The PDK used here is IHP SG13G2 with a modified .lib file: the timing, capacitance and power values were changed, while the .lef, .gds and wire RC files are unchanged. All results below are for the modified .lib, and differ from what the original PDK gives.

`src/rtl/branch_pkg.sv`:
```
// Shared types for branch resolution: condition codes, flag bit positions
// and the decoded branch kind.
package branch_pkg;

  typedef enum logic [3:0] {
    EQ = 4'h0, NE = 4'h1, HS = 4'h2, LO = 4'h3,
    MI = 4'h4, PL = 4'h5, VS = 4'h6, VC = 4'h7,
    HI = 4'h8, LS = 4'h9, GE = 4'hA, LT = 4'hB,
    GT = 4'hC, LE = 4'hD, AL = 4'hE, NV = 4'hF
  } cond_e;

  localparam int FLAG_N = 0;
  localparam int FLAG_Z = 1;
  localparam int FLAG_V = 2;
  localparam int FLAG_C = 3;

  typedef enum logic [2:0] {
    KIND_NONE  = 3'd0,
    KIND_B     = 3'd1,
    KIND_CBZ   = 3'd2,
    KIND_CBNZ  = 3'd3,
    KIND_BCOND = 3'd4
  } br_kind_e;

  // The offset is a word count; the shift and add wrap modulo 2^64.
  function automatic logic [63:0] branch_target(input logic [63:0] pc,
                                                input logic [63:0] imm);
    return pc + {imm[61:0], 2'b00};
  endfunction

endpackage

```
`src/rtl/branch_resolve_cond_eval.sv`:
```
// Combinational evaluation of a B.cond condition code against N/Z/V/C.
module cond_eval
  import branch_pkg::*;
(
  input  cond_e      cond_i,
  input  logic [3:0] flags_i,
  output logic       taken_o
);

  logic n, z, v, c;
  logic hi, ge, gt;

  assign n  = flags_i[FLAG_N];
  assign z  = flags_i[FLAG_Z];
  assign v  = flags_i[FLAG_V];
  assign c  = flags_i[FLAG_C];
  assign hi = c & ~z;
  assign ge = (n == v);
  assign gt = ~z & ge;

  always_comb begin
    taken_o = 1'b0;
    unique case (cond_i)
      EQ: taken_o = z;
      NE: taken_o = ~z;
      HS: taken_o = c;
      LO: taken_o = ~c;
      MI: taken_o = n;
      PL: taken_o = ~n;
      VS: taken_o = v;
      VC: taken_o = ~v;
      HI: taken_o = hi;
      LS: taken_o = ~hi;
      GE: taken_o = ge;
      LT: taken_o = ~ge;
      GT: taken_o = gt;
      LE: taken_o = ~gt;
      AL: taken_o = 1'b1;
      NV: taken_o = 1'b1;
      default: taken_o = 1'b0;
    endcase
  end

endmodule

```
`src/rtl/branch_resolve.sv`:
```
// Resolves B/CBZ/CBNZ/B.cond one cycle after decode, drives the front-end
// flush and keeps resolved/taken statistics.
module branch_resolve
  import branch_pkg::*;
#(
  parameter int FLUSH_CYCLES = 1,
  parameter int CNT_W        = 32
) (
  input  logic             clk,
  input  logic             reset,
  input  logic [3:0]       flag_q,
  input  logic             ex_set_flags,
  input  logic [3:0]       ex_flags,
  input  logic             id_valid,
  input  logic             id_is_b,
  input  logic             id_is_cbz,
  input  logic             id_is_cbnz,
  input  logic             id_is_bcond,
  input  logic [3:0]       id_cond,
  input  logic             id_rt_zero,
  input  logic [63:0]      id_pc,
  input  logic [63:0]      id_imm,
  output logic             br_valid,
  output logic             br_taken,
  output logic [63:0]      br_target,
  output logic             flush,
  output logic [CNT_W-1:0] br_count,
  output logic [CNT_W-1:0] taken_count
);

  localparam int FCW = $clog2(FLUSH_CYCLES + 1);

  logic [3:0]       eff_flags;
  logic             bcond_taken;
  br_kind_e         kind;
  logic             accept;
  logic             taken_now;

  logic             br_valid_q, br_valid_d;
  logic             br_taken_q, br_taken_d;
  logic [63:0]      br_target_q, br_target_d;
  logic [FCW-1:0]   flush_cnt_q, flush_cnt_d;
  logic [CNT_W-1:0] br_count_q, br_count_d;
  logic [CNT_W-1:0] taken_count_q, taken_count_d;

  // A flag-setting op in EX overrides the architectural flags in the same cycle.
  assign eff_flags = ex_set_flags ? ex_flags : flag_q;

  cond_eval u_cond_eval (
    .cond_i  (cond_e'(id_cond)),
    .flags_i (eff_flags),
    .taken_o (bcond_taken)
  );

  always_comb begin
    kind = KIND_NONE;
    if (id_is_b)          kind = KIND_B;
    else if (id_is_cbz)   kind = KIND_CBZ;
    else if (id_is_cbnz)  kind = KIND_CBNZ;
    else if (id_is_bcond) kind = KIND_BCOND;
  end

  always_comb begin
    taken_now = 1'b0;
    case (kind)
      KIND_B:     taken_now = 1'b1;
      KIND_CBZ:   taken_now = id_rt_zero;
      KIND_CBNZ:  taken_now = ~id_rt_zero;
      KIND_BCOND: taken_now = bcond_taken;
      default:    taken_now = 1'b0;
    endcase
  end

  assign flush  = (flush_cnt_q != '0);
  assign accept = id_valid & (kind != KIND_NONE) & ~flush;

  always_comb begin
    br_valid_d    = accept;
    br_taken_d    = br_taken_q;
    br_target_d   = br_target_q;
    flush_cnt_d   = flush_cnt_q;
    br_count_d    = br_count_q;
    taken_count_d = taken_count_q;

    if (flush) flush_cnt_d = flush_cnt_q - FCW'(1);

    if (accept) begin
      br_taken_d  = taken_now;
      br_target_d = branch_target(id_pc, id_imm);
      br_count_d  = br_count_q + CNT_W'(1);
      if (taken_now) begin
        taken_count_d = taken_count_q + CNT_W'(1);
        flush_cnt_d   = FCW'(FLUSH_CYCLES);
      end
    end
  end

  always_ff @(posedge clk or posedge reset) begin
    if (reset) begin
      br_valid_q    <= 1'b0;
      br_taken_q    <= 1'b0;
      br_target_q   <= '0;
      flush_cnt_q   <= '0;
      br_count_q    <= '0;
      taken_count_q <= '0;
    end else begin
      br_valid_q    <= br_valid_d;
      br_taken_q    <= br_taken_d;
      br_target_q   <= br_target_d;
      flush_cnt_q   <= flush_cnt_d;
      br_count_q    <= br_count_d;
      taken_count_q <= taken_count_d;
    end
  end

  assign br_valid    = br_valid_q;
  assign br_taken    = br_taken_q;
  assign br_target   = br_target_q;
  assign br_count    = br_count_q;
  assign taken_count = taken_count_q;

endmodule

```
`config.mk`:
```
export PLATFORM = ihp-sg13g2
export DESIGN_NAME = branch_resolve
export DESIGN_NICKNAME = d
export VERILOG_FILES = /design/src/rtl/branch_pkg.sv /design/src/rtl/branch_resolve_cond_eval.sv /design/src/rtl/branch_resolve.sv
export SDC_FILE = /design/constraint.sdc
export NUM_CORES = 1
export LEC_CHECK = 0
export BUFFER_PORTS_ARGS = -buffer_cell sg13g2_buf_2
export CORE_MARGIN = 30
export CORE_UTILIZATION = 50
export CTS_BUF_LIST = sg13g2_buf_2 sg13g2_buf_4 sg13g2_buf_8
export DETAILED_ROUTE_END_ITERATION = 16
export LIB_FILES = /design/modified/sg13g2_stdcell_typ_1p20V_25C.lib
export MAX_ROUTING_LAYER = Metal4
export PLACE_DENSITY = 0.8
export REMOVE_ABC_BUFFERS = 1
export SYNTH_ARGS = -nofsm -noshare
export SYNTH_HDL_FRONTEND = slang
export SYNTH_SLANG_ARGS = --single-unit
export TNS_END_PERCENT = 10
```
`constraint.sdc`:
```
create_clock -name clk -period 3.6 [get_ports clk]
set_input_delay 0.18 -clock clk [delete_from_list [all_inputs] [get_ports clk]]
set_output_delay 0.18 -clock clk [all_outputs]
set_load 0.1 [all_outputs]
```
`ihp-sg13g2_excerpts/config.mk`:
```
# Excerpt of ihp-sg13g2/config.mk
# A value set with ?= is a default, which the design's own settings replace.
export DONT_USE_CELLS += \
sg13g2_lgcp_1 \
sg13g2_sighold \
sg13g2_slgcp_1 \
sg13g2_dfrbp_2
export IO_PLACER_V ?= Metal2
export IO_PLACER_H ?= Metal3
export MIN_ROUTING_LAYER    ?= Metal2
export MAX_ROUTING_LAYER    ?= Metal5
```
`ihp-sg13g2_excerpts/tech.lef`:
```
# Excerpt of ihp-sg13g2/lef/sg13g2_tech.lef
LAYER Metal2
  TYPE ROUTING ;
  DIRECTION VERTICAL ;
  PITCH 0.48 ;
  WIDTH 0.20 ;
END Metal2
LAYER Metal3
  TYPE ROUTING ;
  DIRECTION HORIZONTAL ;
  PITCH 0.42 ;
  WIDTH 0.20 ;
END Metal3
LAYER Metal4
  TYPE ROUTING ;
  DIRECTION VERTICAL ;
  PITCH 0.48 ;
  WIDTH 0.20 ;
END Metal4
LAYER Metal5
  TYPE ROUTING ;
  DIRECTION HORIZONTAL ;
  PITCH 0.42 ;
  WIDTH 0.20 ;
END Metal5
# Excerpt of ihp-sg13g2/lef/sg13g2_stdcell.lef
SITE CoreSite
  CLASS CORE ;
  SIZE 0.48 BY 3.78 ;
END CoreSite
```
`ihp-sg13g2_excerpts/setRC.tcl`:
```
# Excerpt of ihp-sg13g2/setRC.tcl
# Resistance in kohm and capacitance in pF, per um of wire. Final timing uses extracted values instead.
set_layer_rc -layer Metal2 -resistance 2.53519E-03 -capacitance 1.69121E-04
set_layer_rc -layer Metal3 -resistance 1.54329E-03 -capacitance 1.82832E-04
set_layer_rc -layer Metal4 -resistance 6.31424E-04 -capacitance 1.66454E-04
set_layer_rc -layer Metal5 -resistance 6.84051E-04 -capacitance 8.57431E-05
set_wire_rc -signal -resistance 2.07259E-03 -capacitance 1.73072E-04
set_wire_rc -clock -resistance 2.48603E-03 -capacitance 1.44812E-04
```
`ihp-sg13g2_excerpts/modified/cells.lib`:
```
/* Modified .lib (not the original IHP SG13G2 values) */
/* Excerpt of the modified library that the flow read. It holds, for a selection of cell families,
   the type with the most total area after synthesis (run 1). Some cells of the worst setup path
   after synthesis (run 1) are included. Delay tables are given for some arcs of that path, cut to
   the rows and columns near its slews and loads. Of an arc's conditions, only those that set its
   delay on the path are kept. Further tables are examples, with their first few index points only.
   Other cells, attributes and tables are omitted. */
/* /design/modified/sg13g2_stdcell_typ_1p20V_25C.lib (modified) */
library (sg13g2_stdcell_typ_1p20V_25C) {
  delay_model : table_lookup;
  capacitive_load_unit (1,pf);
  leakage_power_unit : "1pW";
  time_unit : "1ns";
  voltage_unit : "1V";
  input_threshold_pct_fall : 50;
  input_threshold_pct_rise : 50;
  nom_voltage : 1.2;
  output_threshold_pct_fall : 50;
  output_threshold_pct_rise : 50;
  slew_lower_threshold_pct_fall : 20;
  slew_lower_threshold_pct_rise : 20;
  slew_upper_threshold_pct_fall : 80;
  slew_upper_threshold_pct_rise : 80;
  power_lut_template (POWER_7x7ds1) {
    variable_1 : input_transition_time;
    variable_2 : total_output_net_capacitance;
  }
  lu_table_template (TIMING_DELAY_7x7ds1) {
    variable_1 : input_net_transition;
    variable_2 : total_output_net_capacitance;
  }
  power_lut_template (passive_POWER_7x1ds1) {
    variable_1 : input_transition_time;
  }
  cell (sg13g2_a21oi_1) {
    area : 9.072;
    cell_leakage_power : 73.2653;
    pin (Y) {
      direction : "output";
      function : "!((A1*A2)+B1)";
      timing () {
        related_pin : "A1";
        timing_sense : negative_unate;
        timing_type : combinational;
        cell_rise (TIMING_DELAY_7x7ds1) {
          index_1 ("0.0186, 0.0966, 0.174");
          index_2 ("0.001, 0.0234");
          values ( \
            "0.0342444, 0.130453", \
            "0.0530329, 0.154148", \
            "0.0633177, 0.17407" \
          );
        }
      }
    }
    pin (A1) {
      direction : "input";
      capacitance : 0.00358656;
      rise_capacitance : 0.00355324;
      fall_capacitance : 0.00361988;
    }
    pin (A2) {
      direction : "input";
      capacitance : 0.00362889;
      rise_capacitance : 0.00368403;
      fall_capacitance : 0.00357376;
    }
    pin (B1) {
      direction : "input";
      capacitance : 0.00342517;
      rise_capacitance : 0.00350907;
      fall_capacitance : 0.00334127;
    }
  }
  cell (sg13g2_and2_1) {
    area : 9.072;
    cell_leakage_power : 83.9421;
    pin (X) {
      direction : "output";
      function : "(A*B)";
    }
    pin (A) {
      direction : "input";
      capacitance : 0.00345788;
      rise_capacitance : 0.00346034;
      fall_capacitance : 0.00345541;
    }
    pin (B) {
      direction : "input";
      capacitance : 0.00344912;
      rise_capacitance : 0.00352172;
      fall_capacitance : 0.00337653;
    }
  }
  cell (sg13g2_and3_2) {
    area : 12.7008;
    pin (X) {
      direction : "output";
      function : "(A*B*C)";
      timing () {
        related_pin : "C";
        timing_sense : positive_unate;
        timing_type : combinational;
        cell_rise (TIMING_DELAY_7x7ds1) {
          index_1 ("0.0966, 0.174");
          index_2 ("0.001, 0.0468");
          values ( \
            "0.164335, 0.258873", \
            "0.188591, 0.284447" \
          );
        }
      }
    }
    pin (A) {
      direction : "input";
      capacitance : 0.00347407;
      rise_capacitance : 0.00346899;
      fall_capacitance : 0.00347914;
    }
    pin (B) {
      direction : "input";
      capacitance : 0.00343259;
      rise_capacitance : 0.00349633;
      fall_capacitance : 0.00336884;
    }
    pin (C) {
      direction : "input";
      capacitance : 0.00343786;
      rise_capacitance : 0.00351691;
      fall_capacitance : 0.00335882;
    }
  }
  cell (sg13g2_buf_1) {
    area : 7.2576;
    cell_leakage_power : 78.3251;
    pin (X) {
      direction : "output";
      function : "A";
      timing () {
        related_pin : "A";
        timing_sense : positive_unate;
        timing_type : combinational;
        cell_rise (TIMING_DELAY_7x7ds1) {
          index_1 ("0.0186, 0.0966");
          index_2 ("0.001, 0.0234");
          values ( \
            "0.0616291, 0.142991", \
            "0.102888, 0.185043" \
          );
        }
      }
    }
    pin (A) {
      direction : "input";
      capacitance : 0.00210495;
      rise_capacitance : 0.00213224;
      fall_capacitance : 0.00207767;
    }
  }
  cell (sg13g2_dfrbpq_1) {
    area : 48.9888;
    cell_leakage_power : 367.572;
    pin (Q) {
      direction : "output";
      function : "IQ";
      timing () {
        related_pin : "CLK";
        timing_sense : non_unate;
        timing_type : rising_edge;
        cell_rise (TIMING_DELAY_7x7ds1) {
          index_1 ("0.0186, 0.0966, 0.174");
          index_2 ("0.0648, 0.108");
          values ( \
            "0.437765, 0.593169", \
            "0.48704, 0.642547", \
            "0.520224, 0.675683" \
          );
        }
      }
    }
    pin (CLK) {
      direction : "input";
      capacitance : 0.00296356;
      rise_capacitance : 0.0031772;
      fall_capacitance : 0.0027143;
      internal_power () {
        rise_power (passive_POWER_7x1ds1) {
          index_1 ("0.0186, 0.0966");
          values ( \
            "0.0201052, 0.0194021" \
          );
        }
      }
    }
    pin (D) {
      direction : "input";
      capacitance : 0.00151899;
      rise_capacitance : 0.0015082;
      fall_capacitance : 0.0015298;
    }
    pin (RESET_B) {
      direction : "input";
      capacitance : 0.00544273;
      rise_capacitance : 0.00545335;
      fall_capacitance : 0.00543387;
    }
    ff (IQ,IQN) {
      clear : "RESET_B'";
      clocked_on : "CLK";
      next_state : "D";
    }
  }
  cell (sg13g2_inv_1) {
    area : 5.4432;
    cell_leakage_power : 53.5527;
    pin (Y) {
      direction : "output";
      function : "!(A)";
      timing () {
        related_pin : "A";
        timing_sense : negative_unate;
        timing_type : combinational;
        cell_fall (TIMING_DELAY_7x7ds1) {
          index_1 ("0.3294, 0.6408");
          index_2 ("0.001, 0.0234");
          values ( \
            "0.0831585, 0.263692", \
            "0.107336, 0.36152" \
          );
        }
      }
    }
    pin (A) {
      direction : "input";
      capacitance : 0.00298215;
      rise_capacitance : 0.00303597;
      fall_capacitance : 0.00292834;
    }
  }
  cell (sg13g2_mux2_1) {
    area : 18.144;
    cell_leakage_power : 152.73;
    pin (X) {
      direction : "output";
      function : "(!S*A0)+(S*A1)";
      timing () {
        related_pin : "A0";
        timing_sense : positive_unate;
        timing_type : combinational;
        cell_rise (TIMING_DELAY_7x7ds1) {
          index_1 ("0.0186, 0.0966");
          index_2 ("0.001, 0.0234");
          values ( \
            "0.0653205, 0.123709", \
            "0.0946831, 0.153347" \
          );
        }
      }
    }
    pin (A0) {
      direction : "input";
      capacitance : 0.00361472;
      rise_capacitance : 0.00366991;
      fall_capacitance : 0.0035595;
    }
    pin (A1) {
      direction : "input";
      capacitance : 0.00374999;
      rise_capacitance : 0.00380497;
      fall_capacitance : 0.00369502;
    }
    pin (S) {
      direction : "input";
      capacitance : 0.0065654;
      rise_capacitance : 0.00662557;
      fall_capacitance : 0.00650524;
    }
  }
  cell (sg13g2_nand2_1) {
    area : 7.2576;
    cell_leakage_power : 64.184;
    pin (Y) {
      direction : "output";
      function : "!(A*B)";
    }
    pin (A) {
      direction : "input";
      capacitance : 0.00294365;
      rise_capacitance : 0.00298619;
      fall_capacitance : 0.0029011;
    }
    pin (B) {
      direction : "input";
      capacitance : 0.00303768;
      rise_capacitance : 0.00315795;
      fall_capacitance : 0.0029174;
    }
  }
  cell (sg13g2_nand2_2) {
    area : 10.8864;
    pin (Y) {
      direction : "output";
      function : "!(A*B)";
      timing () {
        related_pin : "B";
        timing_sense : negative_unate;
        timing_type : combinational;
        cell_fall (TIMING_DELAY_7x7ds1) {
          index_1 ("0.0186, 0.0966");
          index_2 ("0.001, 0.0468, 0.078");
          values ( \
            "0.0379, 0.150499, 0.225635", \
            "0.0648117, 0.192273, 0.268218" \
          );
        }
      }
    }
    pin (A) {
      direction : "input";
      capacitance : 0.00570345;
      rise_capacitance : 0.0057979;
      fall_capacitance : 0.00560901;
    }
    pin (B) {
      direction : "input";
      capacitance : 0.00582739;
      rise_capacitance : 0.00607136;
      fall_capacitance : 0.00558343;
    }
  }
  cell (sg13g2_nor2_1) {
    area : 7.2576;
    cell_leakage_power : 77.9481;
    pin (Y) {
      direction : "output";
      function : "!(A+B)";
    }
    pin (A) {
      direction : "input";
      capacitance : 0.0031319;
      rise_capacitance : 0.00310255;
      fall_capacitance : 0.00316126;
    }
    pin (B) {
      direction : "input";
      capacitance : 0.00300663;
      rise_capacitance : 0.00308255;
      fall_capacitance : 0.0029307;
    }
  }
  cell (sg13g2_nor2_2) {
    area : 10.8864;
    pin (Y) {
      direction : "output";
      function : "!(A+B)";
      timing () {
        related_pin : "B";
        timing_sense : negative_unate;
        timing_type : combinational;
        cell_rise (TIMING_DELAY_7x7ds1) {
          index_1 ("0.0966, 0.174, 0.3294, 0.6408");
          index_2 ("0.001, 0.0234, 0.039");
          values ( \
            "0.0619019, 0.15989, 0.21591", \
            "0.0745752, 0.193936, 0.25491", \
            "0.0921509, 0.245996, 0.320024", \
            "0.115227, 0.319824, 0.416309" \
          );
        }
      }
    }
    pin (A) {
      direction : "input";
      capacitance : 0.00597742;
      rise_capacitance : 0.00593033;
      fall_capacitance : 0.00602451;
    }
    pin (B) {
      direction : "input";
      capacitance : 0.00577245;
      rise_capacitance : 0.00592365;
      fall_capacitance : 0.00562124;
    }
  }
  cell (sg13g2_o21ai_1) {
    area : 9.072;
    cell_leakage_power : 112.71;
    pin (Y) {
      direction : "output";
      function : "!((A1+A2)*B1)";
      timing () {
        related_pin : "A1";
        timing_sense : negative_unate;
        timing_type : combinational;
        cell_rise (TIMING_DELAY_7x7ds1) {
          index_1 ("0.0186, 0.0966, 0.174");
          index_2 ("0.001, 0.0234");
          values ( \
            "0.0855571, 0.286243", \
            "0.122046, 0.327721", \
            "0.145772, 0.363219" \
          );
        }
      }
      internal_power () {
        related_pin : "B1";
        rise_power (POWER_7x7ds1) {
          index_1 ("0.0186, 0.0966, 0.174");
          index_2 ("0.001, 0.0234, 0.039");
          values ( \
            "0.00182971, 0.00238457, 0.00237633", \
            "0.00166401, 0.00212956, 0.00217166", \
            "0.00182421, 0.00197327, 0.00212059" \
          );
        }
      }
    }
    pin (A1) {
      direction : "input";
      capacitance : 0.0034727;
      rise_capacitance : 0.00356811;
      fall_capacitance : 0.00337729;
    }
    pin (A2) {
      direction : "input";
      capacitance : 0.00344082;
      rise_capacitance : 0.00363337;
      fall_capacitance : 0.00324827;
    }
    pin (B1) {
      direction : "input";
      capacitance : 0.00330592;
      rise_capacitance : 0.00339861;
      fall_capacitance : 0.00321323;
    }
  }
  cell (sg13g2_or2_1) {
    area : 9.072;
    cell_leakage_power : 57.4475;
    pin (X) {
      direction : "output";
      function : "(A+B)";
      timing () {
        related_pin : "A";
        timing_sense : positive_unate;
        timing_type : combinational;
        cell_rise (TIMING_DELAY_7x7ds1) {
          index_1 ("0.0186, 0.0966, 0.174");
          index_2 ("0.001, 0.0234");
          values ( \
            "0.0569304, 0.123564", \
            "0.0944657, 0.161628", \
            "0.118672, 0.186713" \
          );
        }
      }
    }
    pin (A) {
      direction : "input";
      capacitance : 0.00251812;
      rise_capacitance : 0.00250849;
      fall_capacitance : 0.00252775;
    }
    pin (B) {
      direction : "input";
      capacitance : 0.00234306;
      rise_capacitance : 0.00239594;
      fall_capacitance : 0.00229018;
    }
  }
  cell (sg13g2_xnor2_1) {
    area : 14.5152;
    cell_leakage_power : 138.285;
    pin (Y) {
      direction : "output";
      function : "!(A^B)";
      timing () {
        related_pin : "B";
        timing_sense : positive_unate;
        timing_type : combinational;
        when : "A";
        cell_fall (TIMING_DELAY_7x7ds1) {
          index_1 ("0.0186, 0.0966, 0.174");
          index_2 ("0.001, 0.0234");
          values ( \
            "0.0863279, 0.195828", \
            "0.12475, 0.237145", \
            "0.149698, 0.263482" \
          );
        }
      }
      internal_power () {
        related_pin : "B";
        rise_power (POWER_7x7ds1) {
          index_1 ("0.0186, 0.0966, 0.174");
          index_2 ("0.001, 0.0234, 0.039");
          values ( \
            "0.0115343, 0.0114863, 0.0112246", \
            "0.0110453, 0.0112739, 0.0112184", \
            "0.0110534, 0.0112941, 0.0112144" \
          );
        }
      }
    }
    pin (A) {
      direction : "input";
      capacitance : 0.00601532;
      rise_capacitance : 0.00605083;
      fall_capacitance : 0.0059798;
    }
    pin (B) {
      direction : "input";
      capacitance : 0.00544449;
      rise_capacitance : 0.00546728;
      fall_capacitance : 0.0054217;
    }
  }
}
```
# results with the modified .lib
# The excerpt's cells in the synthesized netlist (run 1)
# cell_type count total_area_um2
set synth_cell_usage {}
lappend synth_cell_usage {dfrbpq_1 131 6417.5}
lappend synth_cell_usage {xnor2_1 120 1741.8}
lappend synth_cell_usage {o21ai_1 122 1106.8}
lappend synth_cell_usage {nand2_1 118 856.4}
lappend synth_cell_usage {buf_1 83 602.4}
lappend synth_cell_usage {nor2_1 77 558.8}
lappend synth_cell_usage {a21oi_1 60 544.3}
lappend synth_cell_usage {inv_1 50 272.2}
lappend synth_cell_usage {mux2_1 12 217.7}
lappend synth_cell_usage {and2_1 19 172.4}
lappend synth_cell_usage {or2_1 12 108.9}
lappend synth_cell_usage {nand2_2 2 21.8}
lappend synth_cell_usage {nor2_2 2 21.8}
lappend synth_cell_usage {and3_2 1 12.7}
lappend synth_cell_usage {{other types (25)} 281 3401.5}
lappend synth_cell_usage {{all cells} 1090 16056.9}

# Slew, load and delay along the worst setup path after synthesis (run 1)
# OpenSTA, ideal clock, no wires.
dict set report synth_path_start {
  path_kind {reg2reg}
  launch_clock_arrival_ns 0.0000
}
# cell_type pins edges input_slew_ns fanout output_load_pF arc_delay_ns out_arrival_ns
set synth_path_arcs {}
lappend synth_path_arcs {dfrbpq_1 CLK->Q rise->rise 0.0000 2 0.1030 0.5635 0.5635}
lappend synth_path_arcs {inv_1 A->Y rise->fall 0.5491 2 0.0120 0.2142 0.7777}
lappend synth_path_arcs {nor4_2 A->Y fall->rise 0.1684 3 0.0123 0.2649 1.0426}
lappend synth_path_arcs {nand4_1 C->Y rise->fall 0.2083 3 0.0139 0.2718 1.3144}
lappend synth_path_arcs {nor4_2 D->Y fall->rise 0.3068 4 0.0154 0.2701 1.5845}
lappend synth_path_arcs {and4_2 D->X rise->rise 0.2639 4 0.0154 0.2864 1.8709}
lappend synth_path_arcs {and4_2 D->X rise->rise 0.0887 2 0.0091 0.2240 2.0949}
lappend synth_path_arcs {and2_2 B->X rise->rise 0.0769 4 0.0151 0.1437 2.2386}
lappend synth_path_arcs {nand4_1 D->Y rise->fall 0.0726 2 0.0110 0.2052 2.4438}
lappend synth_path_arcs {nor2_2 B->Y fall->rise 0.2746 3 0.0123 0.1572 2.6010}
lappend synth_path_arcs {and3_2 C->X rise->rise 0.1327 4 0.0151 0.2049 2.8059}
lappend synth_path_arcs {nand4_1 D->Y rise->fall 0.0801 2 0.0110 0.2082 3.0141}
lappend synth_path_arcs {nor2_2 B->Y fall->rise 0.2746 4 0.0154 0.1769 3.1910}
lappend synth_path_arcs {and4_2 D->X rise->rise 0.1491 2 0.0116 0.2486 3.4396}
lappend synth_path_arcs {nand2_2 B->Y rise->fall 0.0816 1 0.0054 0.0717 3.5113}
lappend synth_path_arcs {xnor2_1 B->Y fall->fall 0.1147 1 0.0015 0.1332 3.6446}
dict set report synth_path_end {
  arrival_time_ns 3.6446
  t_required_ns 3.4065
  path_slack_ns -0.2380
}

# results with the modified .lib
==> run_results.csv, run 1 <==
group,metric,value,unit
synth,synth-simple-area-share,0.206,
sta,tightest_slew,399,ps
synth,synth_warnings,1,
detailed_routing,drtIter0Drc,607,
placed_design,io_buffers,277,
placed_design,place_ws,239,ps
sta,post-route-min-period,3370,ps
outcome,status,"complete, but fails checks",
synth,yosysMostFrequentCell,"dfrbpq_1",
synth,synth_cells,1090,
layout,nNetsFinal,1533,
critical_path,start_kind,"flop",
sta,max_freq,297,MHz
layout,antennaDiodeCount,0,
detailed_routing,drcViolationCount,0,
detailed_routing,wirelength,39.7,mm
sta,fin_hold_ws,114,ps
floorplan,die_y,239,µm
critical_path,crit_required,3810,ps
synth,yosysSeqAreaShare,0.400,
layout,fill_cells,1678,
synth,synth_xor_area_frac,0.173,
clock_tree,clk_pin_slew,30,ps
placed_design,gp_congestion,0.763,
global_route,first_global_vias,8268,
detailed_routing,drt_first_pass_iters,4,
critical_path,r2r_setup_slack,230,ps
critical_path,r2r.worst_path.cells,15,
detailed_routing,post_drt_wl_per_cell,28.7,µm
layout,drive_gt1_frac,0.248,
floorplan,start_util,0.506,
min_path,hold_class,"in -> reg",
global_route,antenna_found_initial,0,
power,swShare,0.249,
power,pwr-share-clk,0.203,
sta,slew_headroom,0.841,
sta,setup_tns,0,ps
synth,synthMuxAreaShare,0.0159,
power,switchingPower,0.00189,W
synth,synth-seq-cells,131,
critical_path,end_kind,"flop",
synth,synth_area,16100,µm²
sta,setup_slack,229,ps
clock_tree,cts_tree,"built",
sta,finalSetupViolations,0,
critical_path,critPathLaunch,"flush",
placed_design,post-dp-hpwl,32.8,mm
synth,yosys-top-cells-count,"131 x dfrbpq_1, 122 x o21ai_1, 120 x xnor2_1",
layout,regArea,6420,µm²
clock_tree,cts_buffer_depth,3,
power,seqPwrFrac,0.561,
critical_path,critPathKind,"reg -> reg",
global_route,overflow,0,
clock_tree,numCtsBuffers,49,
critical_path,r2r_end,"br_count[31]",
floorplan,die_area,57200,µm²
detailed_routing,vias_per_cell,6.00,
global_route,grt_pass1_wl,59.1,mm
floorplan,core_area,31700,µm²
power,ir_drop,9660,µV
clock_tree,htree_levels,5,
clock_tree,clockRootBuffer,"buf_8",
layout,final_core_util,0.615,
sta,finalHoldViolations,0,
clock_tree,insertion_delay,380,ps
layout,instances_no_fill,1385,
global_route,grt.total_usage,0.123,
placed_design,placed_cells,1329,
synth,yosysTopAreaCell,"dfrbpq_1",
floorplan,pin_count,280,
synth,synth_comb_area_leader,"simple AND/OR/NAND/NOR gates",
floorplan,fp.dieW,239,µm
layout,area_growth,21.5,%
sta,drv_slew,0,
synth,synth_compound_area_frac,0.150,
min_path,worstHoldStart,"id_valid",
critical_path,critPathMaxFanout,4,
detailed_routing,antenna_left,0,
sta,fin_crit_sh,0.936,
sta,rsz0062_at_grt,"false",
outcome,violations,"max-fanout violations",
synth,ys_types,39,
sta,clock_skew,9.35,ps
power,power.internal,0.00571,W
power,leakage,594,nW
clock_tree,cts.sinks,131,
critical_path,regToRegStartpoint,"flush",
power,comb_power_share,0.237,
critical_path,cp.arrival,3580,ps
floorplan,n_tap_cell,0,
flow_run,drv_cap,0,
sta,drv_fanout,1,
power,pwr_density_cell,390,nW/µm²
synth,synth_top_area_share,0.400,
floorplan,num_rows,47,
synth,synth_flop_cell,"dfrbpq_1",
global_route,grt_max_degree,17,
detailed_routing,vias,8314,
synth,yosys-top-cells-area,"dfrbpq_1 40%, xnor2_1 11%, o21ai_1 6.9%",
critical_path,critPathCapture,"br_count[31]",
synth,synth_area_per_cell,14.7,µm²
layout,multi_input_area,8740,µm²
-- placed cells by master, fill, tap and decap left out, types with 19 or more instances in the layout --
master    count
a21oi_1      60
buf_1        49
nor3_1       28
nor2_1       77
nand3_1      36
buf_2       277
inv_1        53
nand2b_1     19
nand2_1     118
and2_1       19
xor2_1       71
xnor2_1     120
buf_8        49
o21ai_1     122
dfrbpq_1    131
a21o_1       28
-- sequential cells by signal (all words and copies together) (netlist names) --
signal / count
br_target: 64
flush: 1
br_taken: 1
br_count: 32
br_valid: 1
taken_count: 32
-- power by group through the flow --
stage	clock, W	combinational (W)	sequential (W)
final	0.00154	0.00180	0.00426
after global routing	0.00163	0.00189	0.00428
after CTS	0.00155	0.00181	0.00426
after detailed placement	0	0.00180	0.00429
after global placement	0	0.00178	0.00428
after floorplan	0	0.000513	0.00514
-- how the worst min path moves through the flow --
stage	to	slack, ps	cells after the start
5_1_grt	br_count[3]	100	4
6_report	br_count[3]	110	4
4_1_cts	br_count[3]	90	4
2_1_floorplan	br_target[0]	310	1
3_5_place_dp	br_taken	350	1
3_3_place_gp	br_taken	330	1
-- per-stage QoR --
stage               power [W]  cell area [µm²]
finish                0.00760            19500
global route          0.00779            19500
CTS                   0.00762            19500
detailed placement    0.00609            18300
global placement      0.00606            18300
floorplan             0.00566            15400
-- per-layer routing --
metal,up-vias,wire length (µm),GRT usage
Metal4,0,953,0.000978
Metal3,157,17300,0.138
Metal1,4334,-,-
Metal2,3823,21500,0.227
Metal5,-,0,-
-- cells by family (layout without fill, tap and decap cells) --
kind of cell	count (synthesis)	count (layout)
muxes	13	13
AOI/OAI and AO/OA	241	241
buffers and inverters	135	430
xor gates and xnor gates	191	191
DFF	131	131
and+or+nand+nor	379	379
-- critical path: stages, from the launching register on --
cell      delay, ps
dfrbpq_1        220
nand2b_2        130
nor4_2          230
nand4_1         300
nor4_2          190
and4_2          280
and4_2          230
and2_2          150
nand4_1         230
nor2_2          170
and3_2          210
nand4_1         220
nor2_2          180
and4_2          260
nand2_2          70
xnor2_1         120
-- what timing repair did --
| action | 4_1_cts | 5_1_grt |
|---|---|---|
| gates resized for setup | 0 | 0 |
| hold endpoints to repair | 2 | 0 |
| setup buffers | 0 | 2 |
| endpoints found under the setup margin | 0 | 2 |
| hold buffers | 2 | 0 |
-- cell type report --
type / count / area share
Sequential cell: 131 / 0.329
Clock inverter: 3 / 0.000837
Timing Repair Buffer: 328 / 0.149
Multi-Input combinational cell: 824 / 0.448
Clock buffer: 49 / 0.0593
Inverter: 50 / 0.0140
(Power assumes the default switching activity.)
==> run 2: changes to the inputs <==
- CORE_UTILIZATION: 50 -> 40
- PLACE_DENSITY: 0.8 -> 0.66
# results with the modified .lib
==> run 2 against run 1 <==
Net effect: the flow still finishes with violations (max-fanout violations); clock-buffer cell count is the same; die area increased by 18%; cell count hardly changed; critical endpoint is now br_count[29]; non-clock buffer count up 1.
==> run_results.csv, run 2 (synthesized netlist as in run 1, its figures left out) <==
group,metric,value,unit
outcome,status,"complete, but fails checks",
outcome,violations,"max-fanout violations",
critical_path,end_kind,"flop",
clock_tree,cts.sinks,131,
detailed_routing,metal3WireLength,19.6,mm
flow_run,drv_cap,0,
clock_tree,clk_pin_slew,30,ps
sta,tightest_slew,406,ps
floorplan,num_rows,52,
layout,largest_reg_flops,64,
floorplan,pin_count,280,
clock_tree,cts_buffer_depth,3,
detailed_routing,dr_wl_metal4,703,µm
detailed_routing,drtIter0Drc,446,
layout,final_core_util,0.497,
sta,rsz0062_at_grt,"false",
layout,antennaDiodeCount,0,
placed_design,post-dp-hpwl,34.1,mm
critical_path,critPathKind,"reg -> reg",
global_route,grt.total_usage,0.106,
floorplan,core_area,39200,µm²
placed_design,placed_cells,1331,
sta,drv_fanout,1,
sta,max_freq,302,MHz
layout,layout_commonest_cell,"buf_2",
global_route,first_global_vias,8314,
power,ir_drop,8380,µV
critical_path,critPathMaxFanout,4,
layout,area_growth,21.5,%
floorplan,n_tap_cell,0,
critical_path,start_kind,"flop",
critical_path,crit_required,3810,ps
power,leakage,888,nW
detailed_routing,drt_first_pass_iters,5,
sta,post-route-min-period,3310,ps
clock_tree,clockRootBuffer,"buf_8",
floorplan,start_util,0.409,
clock_tree,postCtsResizedCells,0,
floorplan,fp.dieW,260,µm
sta,finalHoldViolations,0,
detailed_routing,antenna_left,0,
clock_tree,insertion_delay,380,ps
critical_path,cp.arrival,3520,ps
detailed_routing,drcViolationCount,0,
global_route,grt_max_degree,17,
layout,instances_no_fill,1386,
placed_design,gp_congestion,0.765,
placed_design,io_buffers,277,
detailed_routing,vias,8214,
detailed_routing,vias_per_cell,5.93,
critical_path,critPathLaunch,"flush",
critical_path,regToRegStartpoint,"flush",
global_route,grt_pass1_wl,59.9,mm
clock_tree,cts_tree,"built",
global_route,antenna_found_initial,0,
sta,slew_headroom,0.838,
layout,final_cell_mix,"277 x buf_2, 131 x dfrbpq_1, 122 x o21ai_1",
floorplan,die_area,67800,µm²
detailed_routing,wl_metal2,20.4,mm
global_route,overflow,0,
clock_tree,htree_levels,5,
layout,drive_gt1_frac,0.247,
detailed_routing,wirelength,40.7,mm
power,pwr_density_cell,389,nW/µm²
layout,nNetsFinal,1534,
min_path,hold_class,"in -> reg",
min_path,worstHoldStart,"id_valid",
sta,drv_slew,0,
sta,finalSetupViolations,0,
detailed_routing,post_drt_wl_per_cell,29.4,µm
floorplan,die_y,260,µm
sta,fin_crit_sh,0.919,
sta,clock_skew,8.69,ps
clock_tree,numCtsBuffers,49,
critical_path,r2r_setup_slack,290,ps
[run 2: worst paths after layout]
kind	to	cells past startpoint
worst max-delay path	br_count[29]	15
max in group asynchronous	br_count[30]	5
worst min-delay path	br_count[3]	4
worst min register to register	br_target[45]	1
min in group asynchronous	br_target[10]	3
worst max register to register	br_count[29]	15
[run 2: repair_timing]
item	4_1_cts	5_1_grt
endpoints found under the setup margin	0	3
setup buffers	0	1
endpoints found under the hold margin	2	0
hold buffers	2	0
[run 2: stage by stage]
step                hold WS [ps]  instance area [µm²]  power [W]  worst slack (ps)  setup TNS [ps]
floorplan                    307                15400    0.00566              -238          -14230
global placement             336                18300    0.00608               344               0
detailed placement           345                18300    0.00610               232               0
CTS                         91.6                19500    0.00764               201               0
global route                95.5                19500    0.00781              51.1               0
finish                       116                19500    0.00759               290               0
[run 2: where the power goes]
group	switching [W]	internal, W
combinational	0.00130	0.000497
sequential	0.000105	0.00415
clock	0.000483	0.00106
[run 2: critical path, cell delays in order (launching register included)]
cell      delay, ps
dfrbpq_1        230
nand2b_2        130
nor4_2          270
nand4_1         270
nor4_2          200
and4_2          280
and4_2          230
and2_2          150
nand4_1         240
nor2_2          160
and3_2          210
nand4_1         230
nor2_2          120
buf_1           150
nand3_1         130
xnor2_1         130
[run 2: layout make-up]
cell class	count	area [µm²]
Clock buffer	49	1160
Sequential cell	131	6420
Inverter	50	272
Clock inverter	3	16.3
Multi-Input combinational cell	824	8740
Timing Repair Buffer	329	2910
Fill cell	2311	19700
[run 2: per-layer routing]
layer | vias up | track usage | part of all wire
Metal5 | - | - | 0
Metal3 | 109 | 0.134 | 0.48
Metal2 | 3745 | 0.175 | 0.50
Metal1 | 4360 | - | -
Metal4 | 0 | 0.00132 | 0.017
==> run 3: changes to the inputs <==
- BUFFER_PORTS_ARGS: -buffer_cell sg13g2_buf_2 -> -buffer_cell sg13g2_buf_4
- clock period: 3.6 -> 3 ns (I/O delays scaled with it)
# results with the modified .lib
==> run 3 against run 2 <==
Net effect: the flow still finishes with violations (max-fanout violations); non-clock buffer count rose by 37; maximum frequency is 12% higher; cell count rose by 2.7%; first-iteration DRC count is 25% lower; critical path depth stayed put; clock skew about the same; register-to-register slack worse by 250 ps; die area did not move; cell area increased by 9.1%; routed wire length grew 1.3%; hold slack got worse by 53 ps; total power up 23%; largest power group unchanged; highest routed layer unchanged.
==> run_results.csv, run 3 (synthesized netlist as in run 1, its figures left out) <==
group,metric,value,unit
clock_tree,numCtsBuffers,49,
placed_design,placed_cells,1347,
global_route,antenna_found_initial,0,
layout,drive_gt1_frac,0.245,
sta,max_freq,338,MHz
floorplan,pin_count,280,
min_path,hold_class,"in -> reg",
layout,final_cell_mix,"277 x buf_4, 129 x dfrbpq_1, 122 x o21ai_1",
power,power.internal,0.00705,W
global_route,grt.total_usage,0.109,
critical_path,cp.arrival,3180,ps
layout,nNetsFinal,1571,
critical_path,critPathCapture,"br_count[31]",
clock_tree,insertion_delay,380,ps
detailed_routing,antenna_left,0,
clock_tree,clk_pin_slew,30,ps
sta,fin_hold_ws,62.7,ps
critical_path,regToRegStartpoint,"br_count[0]",
sta,finalSetupViolations,0,
floorplan,core_area,39200,µm²
sta,drv_slew,0,
layout,largest_reg_flops,64,
sta,finalHoldViolations,0,
sta,drv_fanout,1,
layout,instances_no_fill,1423,
critical_path,critPathKind,"reg -> reg",
detailed_routing,wirelength,41.2,mm
power,ir_drop,6840,µV
placed_design,gp_congestion,0.769,
clock_tree,clockRootBuffer,"buf_8",
power,leakage,842,nW
power,comb_power_share,0.253,
global_route,grt_max_degree,17,
clock_tree,cts.sinks,131,
clock_tree,cts_buffer_depth,3,
layout,antennaDiodeCount,0,
detailed_routing,drcViolationCount,0,
detailed_routing,vias_per_cell,5.72,
critical_path,r2r.worst_path.cells,15,
layout,layout_commonest_cell,"buf_4",
floorplan,die_y,260,µm
sta,clock_skew,8.57,ps
sta,rsz0062_at_grt,"true",
flow_run,drv_cap,0,
floorplan,fp.dieW,260,µm
outcome,violations,"max-fanout violations",
global_route,overflow,0,
critical_path,start_kind,"flop",
power,seqPwrFrac,0.549,
global_route,first_global_vias,8550,
detailed_routing,drt_first_pass_iters,4,
power,swShare,0.245,
power,pwr-share-clk,0.199,
layout,area_growth,32.6,%
power,switchingPower,0.00229,W
critical_path,critPathLaunch,"br_count[0]",
sta,slew_headroom,0.833,
global_route,grt_pass1_wl,61.5,mm
critical_path,end_kind,"flop",
critical_path,r2r_setup_slack,40,ps
sta,fin_crit_sh,0.986,
detailed_routing,drtIter0Drc,334,
clock_tree,cts_tree,"built",
detailed_routing,vias,8141,
clock_tree,htree_levels,5,
floorplan,die_area,67800,µm²
floorplan,n_tap_cell,0,
sta,post-route-min-period,2960,ps
layout,final_core_util,0.543,
detailed_routing,post_drt_wl_per_cell,29.0,µm
critical_path,r2r_end,"br_count[31]",
floorplan,num_rows,52,
critical_path,critPathMaxFanout,3,
critical_path,crit_required,3220,ps
floorplan,start_util,0.409,
placed_design,post-dp-hpwl,34.8,mm
placed_design,io_buffers,277,
power,pwr_density_cell,438,nW/µm²
outcome,status,"complete, but fails checks",
sta,tightest_slew,418,ps
run 3: cell count changes in the layout (fill, tap and decap cells not counted), sizes merged:
cell / change
buf: +37
run 3: repair_timing:
item                       4_1_cts  5_1_grt
resized for setup                0        4
setup buffers                    0       22
hold endpoints to repair         2        0
hold buffers                     2        0
setup endpoints to repair        0        5
run 3: worst max-delay path, cell delays in order (launching register included):
cell      delay [ps]
dfrbpq_1         240
nand2_2           70
nor4_2           190
nand4_1          220
nor4_2           230
and4_2           250
and4_2           210
and2_2           130
nand4_1          220
nor2_2           130
and3_2           180
nand4_1          190
nor2_2           120
and4_2           230
nand2_2           70
xnor2_1          110
run 3: area by class of cell:
type,instances,area (µm²)
clock inverters,3,16.3
inverters,50,274
clock buffers,49,1160
flip-flops and latches,131,6420
multi-input cells,824,8740
fillers,2229,18000
repair buffers,366,4690
run 3: worst min-delay path by stage:
stage	start	depth (start not counted)	slack, ps	endpoint
floorplan	id_pc[0]	1	280	br_target[0]
global placement	br_taken	1	340	br_taken
detailed placement	br_taken	1	340	br_taken
CTS	id_is_cbnz	3	40	flush
global route	id_is_cbnz	3	40	flush
finish	id_pc[2]	3	60	br_target[2]
run 3: power by group through the flow:
stage	sequential (W)	clock, W	combinational (W)
floorplan	0.00617	0	0.000616
global route	0.00515	0.00197	0.00248
global placement	0.00515	0	0.00236
detailed placement	0.00516	0	0.00237
finish	0.00512	0.00185	0.00236
CTS	0.00512	0.00189	0.00237
run 3: layer usage:
metal / routed length, µm / up-vias / GRT usage
Metal1: - / 4423 / -
Metal2: 20700 / 3646 / 0.181
Metal3: 19800 / 72 / 0.137
Metal4: 653 / 0 / 0.00113
Metal5: 0 / - / -
run 3: per-stage QoR:
stage / power, W / worst slack, ps / cell area (µm²) / setup TNS [ps]
floorplan: 0.00679 / -838 / 15400 / -99800
global placement: 0.00751 / 74.2 / 19900 / 0
detailed placement: 0.00753 / 28.6 / 19900 / 0
CTS: 0.00938 / 11.2 / 21100 / 0
global route: 0.00960 / -223 / 21300 / -890
finish: 0.00934 / 42.3 / 21300 / 0
